### src/rtl/uart_rx_sampler_pkg.sv
// Shared UART definitions: receiver FSM states, parity mode codes and the
// bit-timing formulas used by both the RX front end and the future TX block.
//
// Contents:
//   rx_state_e     receiver FSM state encoding
//   PARITY_*       parity mode codes for the PARITY parameter
//   clks_per_bit() system clocks per serial bit (integer divide)
//   mid_point()    counter value at the middle of a bit
//   majority3()    2-of-3 vote
package uart_rx_sampler_pkg;

    typedef enum logic [2:0] {
        ST_IDLE,
        ST_START,
        ST_DATA,
        ST_PARITY,
        ST_STOP
    } rx_state_e;

    localparam int PARITY_NONE = 0;
    localparam int PARITY_EVEN = 1;
    localparam int PARITY_ODD  = 2;

    function automatic int clks_per_bit(input int clk_freq, input int baud_rate);
        return clk_freq / baud_rate;
    endfunction

    function automatic int mid_point(input int cpb);
        return cpb / 2;
    endfunction

    function automatic logic majority3(input logic a, input logic b, input logic c);
        return (a & b) | (a & c) | (b & c);
    endfunction

endpackage

### src/rtl/uart_baud_counter.sv
// Bit-period counter with restart, shared by the UART RX and TX paths.
// Counts 0..CLKS_PER_BIT-1 while enabled and sits at 0 while disabled.
//
// Ports:
//   clk         system clock
//   rst_n       asynchronous active-low reset
//   enable      count while high, hold at 0 while low
//   restart     force the count back to 0 (start-edge alignment)
//   vote_early  count == MID-1  (first vote sample)
//   vote_mid    count == MID    (second vote sample)
//   vote_late   count == MID+1  (third sample and vote decision)
//   bit_end     count == CLKS_PER_BIT-1
module uart_baud_counter
    import uart_rx_sampler_pkg::*;
#(
    parameter int CLKS_PER_BIT = 217
) (
    input  logic clk,
    input  logic rst_n,
    input  logic enable,
    input  logic restart,
    output logic vote_early,
    output logic vote_mid,
    output logic vote_late,
    output logic bit_end
);

    localparam int MID = mid_point(CLKS_PER_BIT);
    localparam int CW  = $clog2(CLKS_PER_BIT);

    logic [CW-1:0] cnt;

    // NOTE: state registers use non-blocking assignments so every flop samples
    // pre-edge values regardless of process evaluation order.
    always_ff @(posedge clk or negedge rst_n) begin
        if (!rst_n) begin
            cnt <= '0;
        end else if (restart || !enable) begin
            cnt <= '0;
        end else if (cnt == CW'(CLKS_PER_BIT - 1)) begin
            cnt <= '0;
        end else begin
            cnt <= cnt + 1'b1;
        end
    end

    assign vote_early = enable && (cnt == CW'(MID - 1));
    assign vote_mid   = enable && (cnt == CW'(MID));
    assign vote_late  = enable && (cnt == CW'(MID + 1));
    assign bit_end    = enable && (cnt == CW'(CLKS_PER_BIT - 1));

endmodule

### src/rtl/uart_rx_sampler.sv
// UART receive front end: synchronises the serial line, detects start edges,
// majority-votes every bit at mid-bit, assembles DATA_BITS frames with
// optional parity and 1/2 stop bits and hands bytes out over valid/ready.
//
// Ports:
//   clk_25mhz    system clock
//   reset_n      asynchronous active-low reset
//   rx_data      serial line, idle high, asynchronous
//   rx_byte      received payload, stable while rx_valid
//   rx_valid     payload available
//   rx_ready     consumer accepts on rx_valid && rx_ready
//   sample_tick  1-cycle pulse per mid-bit vote decision
//   last_bits    voted-bit history, newest in [0]
//   frame_err    1-cycle pulse: stop bit voted 0
//   parity_err   1-cycle pulse: parity mismatch
//   overrun_err  1-cycle pulse: good frame arrived while rx_valid still held
module uart_rx_sampler
    import uart_rx_sampler_pkg::*;
#(
    parameter int CLK_FREQ  = 25_000_000,
    parameter int BAUD_RATE = 115_200,
    parameter int DATA_BITS = 8,
    parameter int PARITY    = PARITY_NONE,
    parameter int STOP_BITS = 1,
    parameter int HIST_BITS = 4
) (
    input  logic                 clk_25mhz,
    input  logic                 reset_n,
    input  logic                 rx_data,
    output logic [DATA_BITS-1:0] rx_byte,
    output logic                 rx_valid,
    input  logic                 rx_ready,
    output logic                 sample_tick,
    output logic [HIST_BITS-1:0] last_bits,
    output logic                 frame_err,
    output logic                 parity_err,
    output logic                 overrun_err
);

    localparam int CPB = clks_per_bit(CLK_FREQ, BAUD_RATE);

    rx_state_e            state, state_next;
    logic                 sync1, sync2, sync3;
    logic                 fall;
    logic                 smp_early, smp_mid;
    logic                 voted;
    logic                 vote_early, vote_mid, vote_late, bit_end;
    logic                 last_data, last_stop;
    logic [3:0]           bit_cnt;
    logic [DATA_BITS-1:0] shift_reg;
    logic                 parity_bad, stop_bad;

    // sync1/sync2 are the metastability pair; sync3 only delays sync2 for edge detect.
    always_ff @(posedge clk_25mhz or negedge reset_n) begin
        if (!reset_n) begin
            sync1 <= 1'b1;
            sync2 <= 1'b1;
            sync3 <= 1'b1;
        end else begin
            sync1 <= rx_data;
            sync2 <= sync1;
            sync3 <= sync2;
        end
    end

    assign fall = sync3 & ~sync2;

    uart_baud_counter #(
        .CLKS_PER_BIT(CPB)
    ) u_baud (
        .clk        (clk_25mhz),
        .rst_n      (reset_n),
        .enable     (state != ST_IDLE),
        .restart    ((state == ST_IDLE) && fall),
        .vote_early (vote_early),
        .vote_mid   (vote_mid),
        .vote_late  (vote_late),
        .bit_end    (bit_end)
    );

    // The receiver leaves the stop bit at mid-bit, so a full bit boundary can
    // only be seen while a frame is in progress.
    a_bit_end_in_frame: assert property (
        @(posedge clk_25mhz) disable iff (!reset_n) bit_end |-> (state != ST_IDLE)
    );

    // The third sample is taken live from sync2 on the decision cycle.
    assign voted     = majority3(smp_early, smp_mid, sync2);
    assign last_data = (bit_cnt == 4'(DATA_BITS - 1));
    assign last_stop = (state == ST_STOP) && vote_late && (bit_cnt == 4'(STOP_BITS - 1));

    always_ff @(posedge clk_25mhz or negedge reset_n) begin
        if (!reset_n) state <= ST_IDLE;
        else          state <= state_next;
    end

    // NOTE: next state is defaulted first so no path through the case leaves
    // it unassigned and infers a latch.
    always_comb begin
        state_next = state;
        unique case (state)
            ST_IDLE:   if (fall) state_next = ST_START;
            ST_START:  if (vote_late) state_next = voted ? ST_IDLE : ST_DATA;
            ST_DATA:   if (vote_late && last_data)
                           state_next = (PARITY != PARITY_NONE) ? ST_PARITY : ST_STOP;
            ST_PARITY: if (vote_late) state_next = ST_STOP;
            ST_STOP:   if (last_stop) state_next = ST_IDLE;
            default:   state_next = ST_IDLE;
        endcase
    end

    // Frame assembly: vote samples, data shift register, parity and stop status.
    always_ff @(posedge clk_25mhz or negedge reset_n) begin
        if (!reset_n) begin
            smp_early  <= 1'b1;
            smp_mid    <= 1'b1;
            bit_cnt    <= '0;
            shift_reg  <= '0;
            parity_bad <= 1'b0;
            stop_bad   <= 1'b0;
        end else begin
            if (vote_early) smp_early <= sync2;
            if (vote_mid)   smp_mid   <= sync2;
            if (state == ST_IDLE) begin
                bit_cnt    <= '0;
                parity_bad <= 1'b0;
                stop_bad   <= 1'b0;
            end else if (vote_late) begin
                unique case (state)
                    ST_DATA: begin
                        // LSB arrives first, so shift right from the top.
                        shift_reg <= {voted, shift_reg[DATA_BITS-1:1]};
                        bit_cnt   <= last_data ? 4'd0 : bit_cnt + 4'd1;
                    end
                    ST_PARITY: parity_bad <= ((^shift_reg) ^ voted) != (PARITY == PARITY_ODD);
                    ST_STOP: begin
                        stop_bad <= stop_bad | ~voted;
                        bit_cnt  <= bit_cnt + 4'd1;
                    end
                    default: ;
                endcase
            end
        end
    end

    // Output side: debug history, pulses and the valid/ready holding register.
    always_ff @(posedge clk_25mhz or negedge reset_n) begin
        if (!reset_n) begin
            sample_tick <= 1'b0;
            last_bits   <= '1;
            frame_err   <= 1'b0;
            parity_err  <= 1'b0;
            overrun_err <= 1'b0;
            rx_byte     <= '0;
            rx_valid    <= 1'b0;
        end else begin
            sample_tick <= vote_late;
            frame_err   <= 1'b0;
            parity_err  <= 1'b0;
            overrun_err <= 1'b0;
            if (vote_late) begin
                for (int i = HIST_BITS - 1; i > 0; i--) last_bits[i] <= last_bits[i-1];
                last_bits[0] <= voted;
            end
            if (rx_valid && rx_ready) rx_valid <= 1'b0;
            if (last_stop) begin
                if (stop_bad | ~voted) begin
                    frame_err <= 1'b1;
                end else if (parity_bad) begin
                    parity_err <= 1'b1;
                end else if (rx_valid && !rx_ready) begin
                    overrun_err <= 1'b1;
                end else begin
                    // A same-cycle handshake frees the register, so the new
                    // byte replaces the old one and rx_valid stays high.
                    rx_byte  <= shift_reg;
                    rx_valid <= 1'b1;
                end
            end
        end
    end

endmodule
### config.mk
export PLATFORM = asap7
export DESIGN_NAME = uart_rx_sampler
export DESIGN_NICKNAME = d
export VERILOG_FILES = /design/src/rtl/uart_rx_sampler_pkg.sv /design/src/rtl/uart_baud_counter.sv /design/src/rtl/uart_rx_sampler.sv
export SDC_FILE = /design/constraint.sdc
export NUM_CORES = 1
export LEC_CHECK = 0
export CAP_MARGIN = 5
export CORE_MARGIN = 0.75
export CORE_UTILIZATION = 43
export CORNER = BC
export DETAILED_ROUTE_END_ITERATION = 8
export DONT_BUFFER_PORTS = 1
export GPL_TIMING_DRIVEN = 0
export PLACE_DENSITY_LB_ADDON = 0.15
export SYNTH_ARGS = -nofsm -noshare
export SYNTH_HDL_FRONTEND = slang
export SYNTH_HIERARCHICAL = 1
export SYNTH_MINIMUM_KEEP_SIZE = 0
export SYNTH_SLANG_ARGS = --single-unit
### constraint.sdc
# times in ps, capacitances in fF
create_clock -name clk_25mhz -period 440 [get_ports clk_25mhz]
set_input_delay 22 -clock clk_25mhz [delete_from_list [all_inputs] [get_ports clk_25mhz]]
set_output_delay 22 -clock clk_25mhz [all_outputs]
set_load 0.5 [all_outputs]
==> Word-level counts from Yosys, hierarchy flattened <==
Index checks and enable logic that the tools add are counted.
{ "word_totals": {"out_inout_bits": 17, "regBits": 47} }
{ "classes": {"n_eq_ne": 14, "addsub": 2, "bitwise": 14, "muxes": 33, "n_reduce_logical": 26} }
{ "ops": {"columns": ["op", "count"], "rows": [
  ["== test 8 x 7 -> 1 bit (second input constant)", 3],
  ["two-way mux 1 bit", 20],
  ["two-way mux 8 bit", 2],
  ["two-way mux 3 bit", 5],
  ["case mux 3 bit (5 select lines)", 1],
  ["two-way mux 4 bit", 3],
  ["inequality test 2 bit (second input constant)", 5],
  ["logical AND 1 bit", 9],
  ["adder 8 x 1 -> 8 bit (second input constant)", 1],
  ["== test 8 bit (second input constant)", 1],
  ["case mux 4 bit (2 select lines)", 1],
  ["parity 8 bit", 1],
  ["== test 3 x 2 -> 1 bit (second input constant)", 2],
  ["NOT 1 bit", 6],
  ["AND reduction 2 bit", 3],
  ["nonzero test 2 bit", 3],
  ["nonzero test 3 bit", 2],
  ["AND reduction 5 bit", 1],
  ["adder 4 x 1 -> 4 bit (second input constant)", 1],
  ["bitwise AND 1 bit", 4],
  ["== test 4 x 3 -> 1 bit (second input constant)", 1],
  ["zero test 4 bit", 1],
  ["AND reduction 4 bit", 1],
  ["== test 3 x 1 -> 1 bit (second input constant)", 1],
  ["other kinds (8)", 11]
]} }

==> Logic depth before layout (Yosys ltp) <==
Gate-level depths: netlist (run 1).
{ "depth": {"word_depth": 8, "depth_mapped": 11, "ltp_nobuf": 9} }

==> Cells and area by module <==
Netlist (run 1), hierarchy kept.
{ "modules_own_cells": {"columns": ["module", "cells_each", "instances", "area_each_um2"], "rows": [
  ["uart_rx_sampler", 183, 1, 28.256],
  ["uart_baud_counter", 47, 1, 6.474]
]} }

==> Least setup slack after synthesis (run 1) <==
No wires, ideal clock.
{ "synth_path": {"kind": "reg-to-reg", "start": "register state[2]", "end": "register rx_byte[0]", "path_stages_with_launch": 12, "arrival_ps": 276.0, "path_buffers": 2, "period_less_slack_ps": 291.1, "setup_ps": 15.1, "slack_ps": 148.9, "path_cell_list": "DFFASRHQNx1 -> BUFx3 -> AND3x1 -> INVx1 -> AND5x1 -> AND4x2 -> AND5x2 -> AND3x2 -> OA211x2 -> BUFx6f -> NAND2x2 -> AOI21x1"} }
{ "synth_between": {"elab_chain_len": 5, "word_cells_on_any_way": 6, "cone_classes": "eq/ne: 1; reduce/logical: 5"} }
{ "synth_rtl": {"columns": ["item", "line", "text"], "rows": [
  ["from (decl)", "uart_rx_sampler.sv:42", "rx_state_e state, state_next;"],
  ["from (signal assigned)", "uart_rx_sampler.sv:94", "else state <= state_next;"],
  ["nonzero test 3 bit", "uart_rx_sampler.sv:73", ".enable (state != ST_IDLE),"],
  ["logical AND 1 bit", "uart_baud_counter.sv:49", "assign vote_late = enable && (cnt == CW'(MID + 1));"],
  ["net vote_late", "uart_rx_sampler.sv:47", "logic vote_early, vote_mid, vote_late, bit_end;"],
  ["logical AND 1 bit (2 in series)", "uart_rx_sampler.sv:90", "assign last_stop = (state == ST_STOP) && vote_late && (bit_cnt == 4'(STOP_BITS - 1));"],
  ["AND reduction 4 bit (no line)", null, null],
  ["to (signal assigned)", "uart_rx_sampler.sv:176", "rx_byte <= shift_reg;"],
  ["to (decl)", "uart_rx_sampler.sv:30", "output logic [DATA_BITS-1:0] rx_byte,"]
]} }
The timed path passes the listed nets, and every way through them passes these cells.
A chain may end at the register's enable or synchronous reset.

==> Worst setup path in the final report (run 1) <==
{ "layout_path": {"start": "register state[2]", "end": "register rx_byte[6]"} }
Same word-level chain as after synthesis.

==> results_dict.tcl, run 1 <==
set metrics [dict create \
    final-seq-area_um2 17.82 \
    cts_buffers 5 \
    grt_pass1_wl_um 893 \
    diodes 0 \
    power.density_nw_per_um2 7111 \
    insertion_delay_ps 41 \
    rows 32 \
    vias 2088 \
    cts.reportedPaths.clkPinSlew_ps 32 \
    yosys_warnings 33 \
    crit_arrival_ps 345 \
    final.setup.tns_ps 0 \
    htree_levels 2 \
    skew_ps 3.583 \
    finalWirelength_um 510 \
    drt.antenna.violating_nets 0 \
    die_x_um 10.46 \
    cp-startpoint "state[2]" \
    grt_max_degree 48 \
    portBuffers 0 \
    wire_per_inst_um 1.449 \
    num-fill-cells 437 \
    slew_violations 0 \
    p_leak_nw 20.00 \
    rr_startpoint "state[2]" \
    drive_above_1_share 0.2639 \
    gr-total-overflow 0 \
    design.die.area_um2 109.5 \
    setup_viol 0 \
    crit_type "flop to flop" \
    holdCritPathClass "primary input to async pin" \
    drc 0 \
    hpwl_um 360.8 \
    switching_share 0.3418 \
    cts-root-buf "BUFx2" \
    multi_input_area_um2 14.13 \
    first_pass_iters 4 \
    p_seq_frac 0.463 \
    p_int_mw 0.1858 \
    layout_min_cycle_time_ps 316.9 \
    startpoint_type "flop" \
    grt_pass1_vias 2013 \
    nets 291 \
    syn_inst 228 \
    cts_num_sinks 47 \
    max_freq_ghz 3.156 \
    comb_power_share 0.217 \
    finalHoldViolCount 0 \
    track_usage 0.06192 \
    slew_headroom 0.4805 \
    cts_max_path_buffers 2 \
    cts_tree "done" \
    p_sw_mw 0.09649 \
    cp_max_fo 9 \
    required_ps 468 \
    fp.dieH_um 10.46 \
    wl_m4_um 24 \
    hold_ws_ps 3.841 \
    vias_per_cell 5.932 \
    m2_length_um 216 \
    cp-end-kind "flop" \
    drv_cap 0 \
    pwr-share-clk 0.320 \
    initial_core_util 0.4489 \
    syn_to_final_growth_pct 14.89 \
    worst_pin_slew_ps 166.3 \
    netlist_area_um2 34.56 \
    ir_worst_vdd_mv 2.510 \
    rsz0062_at_grt "false" \
    status "finished clean" \
    wl_m3_um 248 \
    fin_crit_sh 0.7202 \
    synth_area_per_cell_um2 0.1516 \
    post_cts_resized 0 \
    coreArea_um2 76.98 \
    gp_congestion 0.5467 \
    first_iter_violations 36 \
    io_pins 21 \
]
## stage by stage
stage	worst slack (ps)	area (µm²)	power, mW	util	cells
global placement	129.9	38.39	0.1907	0.4987	337
finish	123.1	39.70	0.2823	0.5157	352
CTS	122.9	39.70	0.2849	0.5157	352
floorplan	151.2	36.52	0.1860	-	273
global route	113.3	39.70	0.2942	0.5157	352
detailed placement	129.5	38.39	0.1911	0.4987	337
## power by group through the flow
stage | Combinational (mW) | Sequential (mW) | Clock [mW]
finish | 0.0614 | 0.131 | 0.0903
CTS | 0.0617 | 0.131 | 0.0924
global placement | 0.0565 | 0.134 | 0
global route | 0.0653 | 0.132 | 0.0971
floorplan | 0.0531 | 0.133 | 0
detailed placement | 0.0571 | 0.134 | 0
## cell usage in the layout, fill, tap and decap left out, drive strengths merged
cell / n
OR3: 6
AO21: 5
OR4: 5
DFFASRHQN: 47
BUF: 22
AND5: 2
OA211: 2
TIEHI: 47
AND3: 22
NOR2: 6
INV: 38
OR5: 1
OA21: 11
NAND2: 18
OAI21: 2
AND2: 15
AND4: 4
AO32: 2
OR2: 4
MAJ: 3
AO221: 1
XNOR2: 7
AOI21: 16
XOR2: 2
## final timing paths
path | endpoint | slack, ps | cells after the start
max | rx_byte[6] | 123 | 11
min reg2reg | sync2 | 30 | 1
max in group asynchronous | last_bits[3] | 364 | 1
max reg2reg | rx_byte[6] | 123 | 11
min in group clk_25mhz | overrun_err | 9 | 4
min | shift_reg[4] | 4 | 1
## repair_timing
action / in CTS / in global routing
hold buffers: 7 / 0
endpoints found under the setup margin: 0 / 0
endpoints found under the hold margin: 50 / 0
setup buffers: 0 / 0
## per-layer routing
| layer | global-route usage | part of all wire |
|---|---|---|
| M2 | 0.1453 | 0.42 |
| M3 | 0.1204 | 0.49 |
| M4 | 0.01801 | 0.047 |
| M5 | 0.02030 | 0.039 |
| M6 | 0 | 0 |
| M7 | 0 | 0 |
## final cells by class
| class | count | area share |
|---|---|---|
| repair buffers | 7 | 0.01285 |
| multi-input cells | 134 | 0.3559 |
| clock inverters | 1 | 0.002203 |
| tie cells | 47 | 0.05178 |
| well taps | 64 | 0.04701 |
| flip-flops and latches | 47 | 0.4488 |
| plain buffers | 8 | 0.02167 |
| clock buffers | 7 | 0.01799 |
| inverters | 37 | 0.04187 |
## critical path, stage by stage, from the launching register on
cell and delay [ps]:
DFFASRHQNx1 44, BUFx3 21, AND3x1 22, INVx1 17, AND5x1 33, AND4x2 38, AND5x2 32, AND3x2 24
OA211x2 22, BUFx6f 16, NAND2x2 15, AOI21x1 12
Note: power is estimated with default switching activity, not from simulation.
==> run 2, diff against run 1 <==
Clock period 440 ps to 310 ps, I/O delays scaled along.
==> results_dict.tcl, run 2 (synthesis results as in run 1) <==
set metrics [dict create \
    status "finished clean" \
    holdCritPathClass "primary input to async pin" \
    rr_startpoint "state[2]" \
    cp-end-kind "flop" \
    final.setup.tns_ps 0 \
    required_ps 338 \
    first_pass_iters 4 \
    switching_share 0.3422 \
    fin_crit_sh 0.9580 \
    p_total_mw 0.4017 \
    portBuffers 0 \
    layout_common_cells "47 x DFFASRHQNx1, 47 x TIEHIx1, 35 x INVx1" \
    finalWirelength_um 510 \
    crit_type "flop to flop" \
    syn_to_final_growth_pct 15.44 \
    wl_m3_um 249 \
    cp-startpoint "state[2]" \
    rsz0062_at_grt "false" \
    grt_pass1_wl_um 894 \
    slew_headroom 0.5051 \
    drt.antenna.violating_nets 0 \
    skew_ps 3.667 \
    track_usage 0.06199 \
    vias 2088 \
    crit_path_end "rx_byte[6]" \
    design.die.area_um2 109.5 \
    drive_above_1_share 0.2759 \
    layout_min_cycle_time_ps 297.0 \
    drc 0 \
    diodes 0 \
    startpoint_type "flop" \
    cts_tree "done" \
    cp_max_fo 9 \
    nets 293 \
    htree_levels 2 \
    cts.reportedPaths.clkPinSlew_ps 32 \
    fp.dieH_um 10.46 \
    crit_arrival_ps 325 \
    ir_worst_vdd_mv 3.568 \
    power.density_nw_per_um2 10070 \
    grt_max_degree 48 \
    p_seq_frac 0.462 \
    drv_cap 0 \
    cts_num_sinks 47 \
    pwr-share-clk 0.319 \
    io_pins 21 \
    wire_per_inst_um 1.441 \
    cts_max_path_buffers 2 \
    r2r-end "rx_byte[6]" \
    comb_power_share 0.219 \
    cts-root-buf "BUFx2" \
    max_freq_ghz 3.367 \
    first_iter_violations 31 \
    slew_violations 0 \
    reg2regPathDepth 11 \
    finalHoldViolCount 0 \
    vias_per_cell 5.898 \
    p_leak_nw 20.20 \
    hold_ws_ps 1.457 \
    coreArea_um2 76.98 \
    hpwl_um 360.8 \
    p_int_mw 0.2642 \
    die_x_um 10.46 \
    r2r_setup_slack_ps 13 \
    setup_viol 0 \
    gp_congestion 0.5467 \
    p_sw_mw 0.1374 \
    cts_buffers 5 \
    worst_pin_slew_ps 158.4 \
    initial_core_util 0.4489 \
    rows 32 \
    wl_m4_um 28 \
    gr-total-overflow 0 \
    m2_length_um 212 \
    grt_pass1_vias 2026 \
    insertion_delay_ps 41 \
]
## run 2: worst max-delay path: stages, from the launching register on
cell and delay [ps]:
DFFASRHQNx1 44, BUFx3 21, AND3x2 21, INVx2 10
AND5x1 31, AND4x2 30, AND5x2 31, AND3x2 24
OA211x2 22, BUFx6f 16, NAND2x2 15, AOI21x1 12
## run 2: through the flow
| step | cells | utilization | setup WS, ps | cell area, µm² |
|---|---|---|---|---|
| 2_1_floorplan | 273 | - | 21.24 | 36.52 |
| 3_3_place_gp | 337 | 0.4987 | -0.09001 | 38.39 |
| 3_5_place_dp | 337 | 0.4987 | -0.4804 | 38.39 |
| 4_1_cts | 353 | 0.5169 | 2.740 | 39.79 |
| 5_1_grt | 354 | 0.5182 | 4.820 | 39.89 |
| 6_report | 354 | 0.5182 | 13.03 | 39.89 |
## run 2: power groups by stage
stage	clock network (mW)	logic [mW]	registers [mW]
after detailed placement	0	0.0810	0.190
after floorplan	0	0.0753	0.189
after global routing	0.138	0.0936	0.187
final	0.128	0.0880	0.185
after CTS	0.131	0.0876	0.186
after global placement	0	0.0802	0.190
## run 2: worst min path at each step
stage / cells past startpoint / startpoint / slack (ps) / end
finish: 1 / reset_n / 1 / u_baud/cnt[2]
global route: 1 / reset_n / 2 / u_baud/cnt[0]
CTS: 4 / rx_ready / 1 / overrun_err
detailed placement: 0 / reset_n / -0.6 / u_baud/cnt[4]
global placement: 0 / reset_n / -0.5 / u_baud/cnt[4]
floorplan: 0 / reset_n / -10 / last_bits[0]
## run 2: routing by layer
layer  part of all wire  up-vias  GRT usage
M7                    0        -          0
M6                    0        0          0
M5                0.039        0    0.02106
M4                0.055       20    0.01801
M3                 0.49       70     0.1201
M2                 0.42     1183     0.1453
M1                    -      815          -
## run 2: timing repair
| action | 4_1_cts | 5_1_grt |
|---|---|---|
| setup buffers | 1 | 0 |
| pin swaps | 0 | 0 |
| gates resized for setup | 0 | 2 |
| hold buffers | 7 | 1 |
| endpoints found under the hold margin | 50 | 1 |
| setup endpoints to repair | 8 | 8 |
## run 2: area by class of cell
type	instances	area (µm²)
tie	47	2.056
clock inverter	1	0.08748
clock buffer	7	0.7144
buffer	8	0.8602
tap	64	1.866
sequential	47	17.82
inverter	37	1.677
fill	436	37.09
timing repair buffer	9	0.6707
multi-input combinational	134	14.14
==> run 3, diff against run 2 <==
Settings changed: CORE_MARGIN 0.75 to default, CTS_BUF_LIST from default to BUFx4_ASAP7_75t_R.
Clock period 310 ps to 240 ps, I/O delays scaled along.
==> results_dict.tcl, run 3 (synthesis results as in run 1) <==
set metrics [dict create \
    status "finished, violations left" \
    violations "hold timing, setup timing" \
    wl_m3_um 282 \
    cts_buffers 5 \
    hpwl_um 368.8 \
    p_int_mw 0.3478 \
    first_iter_violations 36 \
    max_freq_ghz 3.784 \
    htree_levels 2 \
    switching_share 0.3402 \
    holdCritPathClass "primary input to async pin" \
    portBuffers 0 \
    ir_worst_vdd_mv 3.755 \
    p_total_mw 0.5272 \
    grt_max_degree 48 \
    io_pins 21 \
    required_ps 271 \
    fin_cells 364 \
    diodes 0 \
    drv_cap 0 \
    worst_pin_slew_ps 163.0 \
    wl_m4_um 26 \
    syn_to_final_growth_pct 19.75 \
    finalWirelength_um 559 \
    dp_cells 337 \
    cp-end-kind "flop" \
    cts-root-buf "BUFx4" \
    die_x_um 10.96 \
    rsz0062_at_grt "true" \
    rows 32 \
    dp_slack_ps -45.74 \
    slew_headroom 0.4906 \
    vias_per_cell 6.049 \
    comb_power_share 0.229 \
    layout_min_cycle_time_ps 264.2 \
    insertion_delay_ps 43 \
    drt.antenna.violating_nets 0 \
    fp.dieH_um 10.96 \
    wire_per_inst_um 1.536 \
    grt_pass1_vias 2014 \
    crit_type "flop to flop" \
    layout_common_cells "47 x DFFASRHQNx1, 47 x TIEHIx1, 34 x INVx1" \
    vias 2202 \
    r2r_setup_slack_ps -24 \
    slew_violations 0 \
    p_sw_mw 0.1794 \
    cts.reportedPaths.clkPinSlew_ps 20 \
    num-fill-cells 415 \
    m2_length_um 236 \
    fin_crit_sh 1.101 \
    crit_arrival_ps 295 \
    nets 303 \
    grt_pass1_wl_um 927 \
    drc 0 \
    design.die.area_um2 120.2 \
    gr-total-overflow 0 \
    final.setup.tns_ps -205.7 \
    cp_max_fo 8 \
    p_seq_frac 0.458 \
    hold_ws_ps -1.648 \
    worst_slack_ps -24.25 \
    initial_core_util 0.4489 \
    drive_above_1_share 0.3133 \
    cts_num_sinks 47 \
    setup_viol 12 \
    coreArea_um2 76.98 \
    startpoint_type "flop" \
    skew_ps 2.684 \
    cts_max_path_buffers 2 \
    gp_congestion 0.5215 \
    track_usage 0.05910 \
    first_pass_iters 3 \
    cts_tree "done" \
    power.density_nw_per_um2 12740 \
    pwr-share-clk 0.313 \
    p_leak_nw 21.68 \
    finalHoldViolCount 3 \
]
-- run 3: changes by cell type in the layout (fill, tap and decap cells not counted), sizes merged --
cell,before,now
BUF,24,34
-- run 3: power by group through the flow --
stage	Combinational (mW)	Clock [mW]	Sequential (mW)
6_report	0.121	0.165	0.241
3_5_place_dp	0.109	0	0.247
5_1_grt	0.127	0.175	0.243
4_1_cts	0.123	0.169	0.241
2_1_floorplan	0.101	0	0.244
3_3_place_gp	0.107	0	0.247
-- run 3: layer usage --
layer,up-vias,track usage,share of wire
M1,835,-,-
M2,1274,0.1352,0.42
M3,68,0.1185,0.50
M4,25,0.01761,0.047
M5,0,0.01725,0.027
M6,0,0,0
M7,-,0,0
-- run 3: area by class of cell --
cell class,instances,area [µm²],share of cell area
Buffer,5,0.5249,0.01269
Clock buffer,7,0.7144,0.01727
Clock inverter,1,0.05832,0.001409
Inverter,37,1.750,0.04228
Multi-Input combinational cell,134,14.76,0.3566
Sequential cell,47,17.82,0.4306
Tap cell,64,1.866,0.04510
Tie cell,47,2.056,0.04968
Timing Repair Buffer,22,1.837,0.04440
-- run 3: metrics by stage --
stage | instance area, µm² | util
after floorplan | 37.03 | -
after global placement | 38.90 | 0.5053
after detailed placement | 38.90 | 0.5053
after CTS | 41.09 | 0.5337
after global routing | 41.38 | 0.5375
final | 41.38 | 0.5375
-- run 3: timing repair --
action                                 4_1_cts  5_1_grt
pin swaps                                   12       15
endpoints found under the hold margin       50        1
setup endpoints to repair                   22       22
hold buffers                                 8        1
gates cloned                                 1        0
gates resized for setup                      4        7
setup buffers                                7        5
-- run 3: critical path, cell delays in order, from the launching register on --
cell and delay (ps):
DFFASRHQNx1 50, AND3x4 26, INVx4 6, AND5x2 23, AND4x2 31, AND5x2 26, AND3x4 21, OA211x2 23
BUFx6f 15, NAND2x2 15, AOI21x1 11
-- run 3: final timing paths --
path,start,endpoint,depth (start not counted)
max in group asynchronous,reset_n,sync2,1
min in group clk_25mhz,rx_ready,overrun_err,5
worst min register to register,sync1,sync2,1
worst min-delay path,reset_n,sample_tick,1
worst max-delay path,state[2],rx_byte[6],10
worst max register to register,state[2],rx_byte[6],10
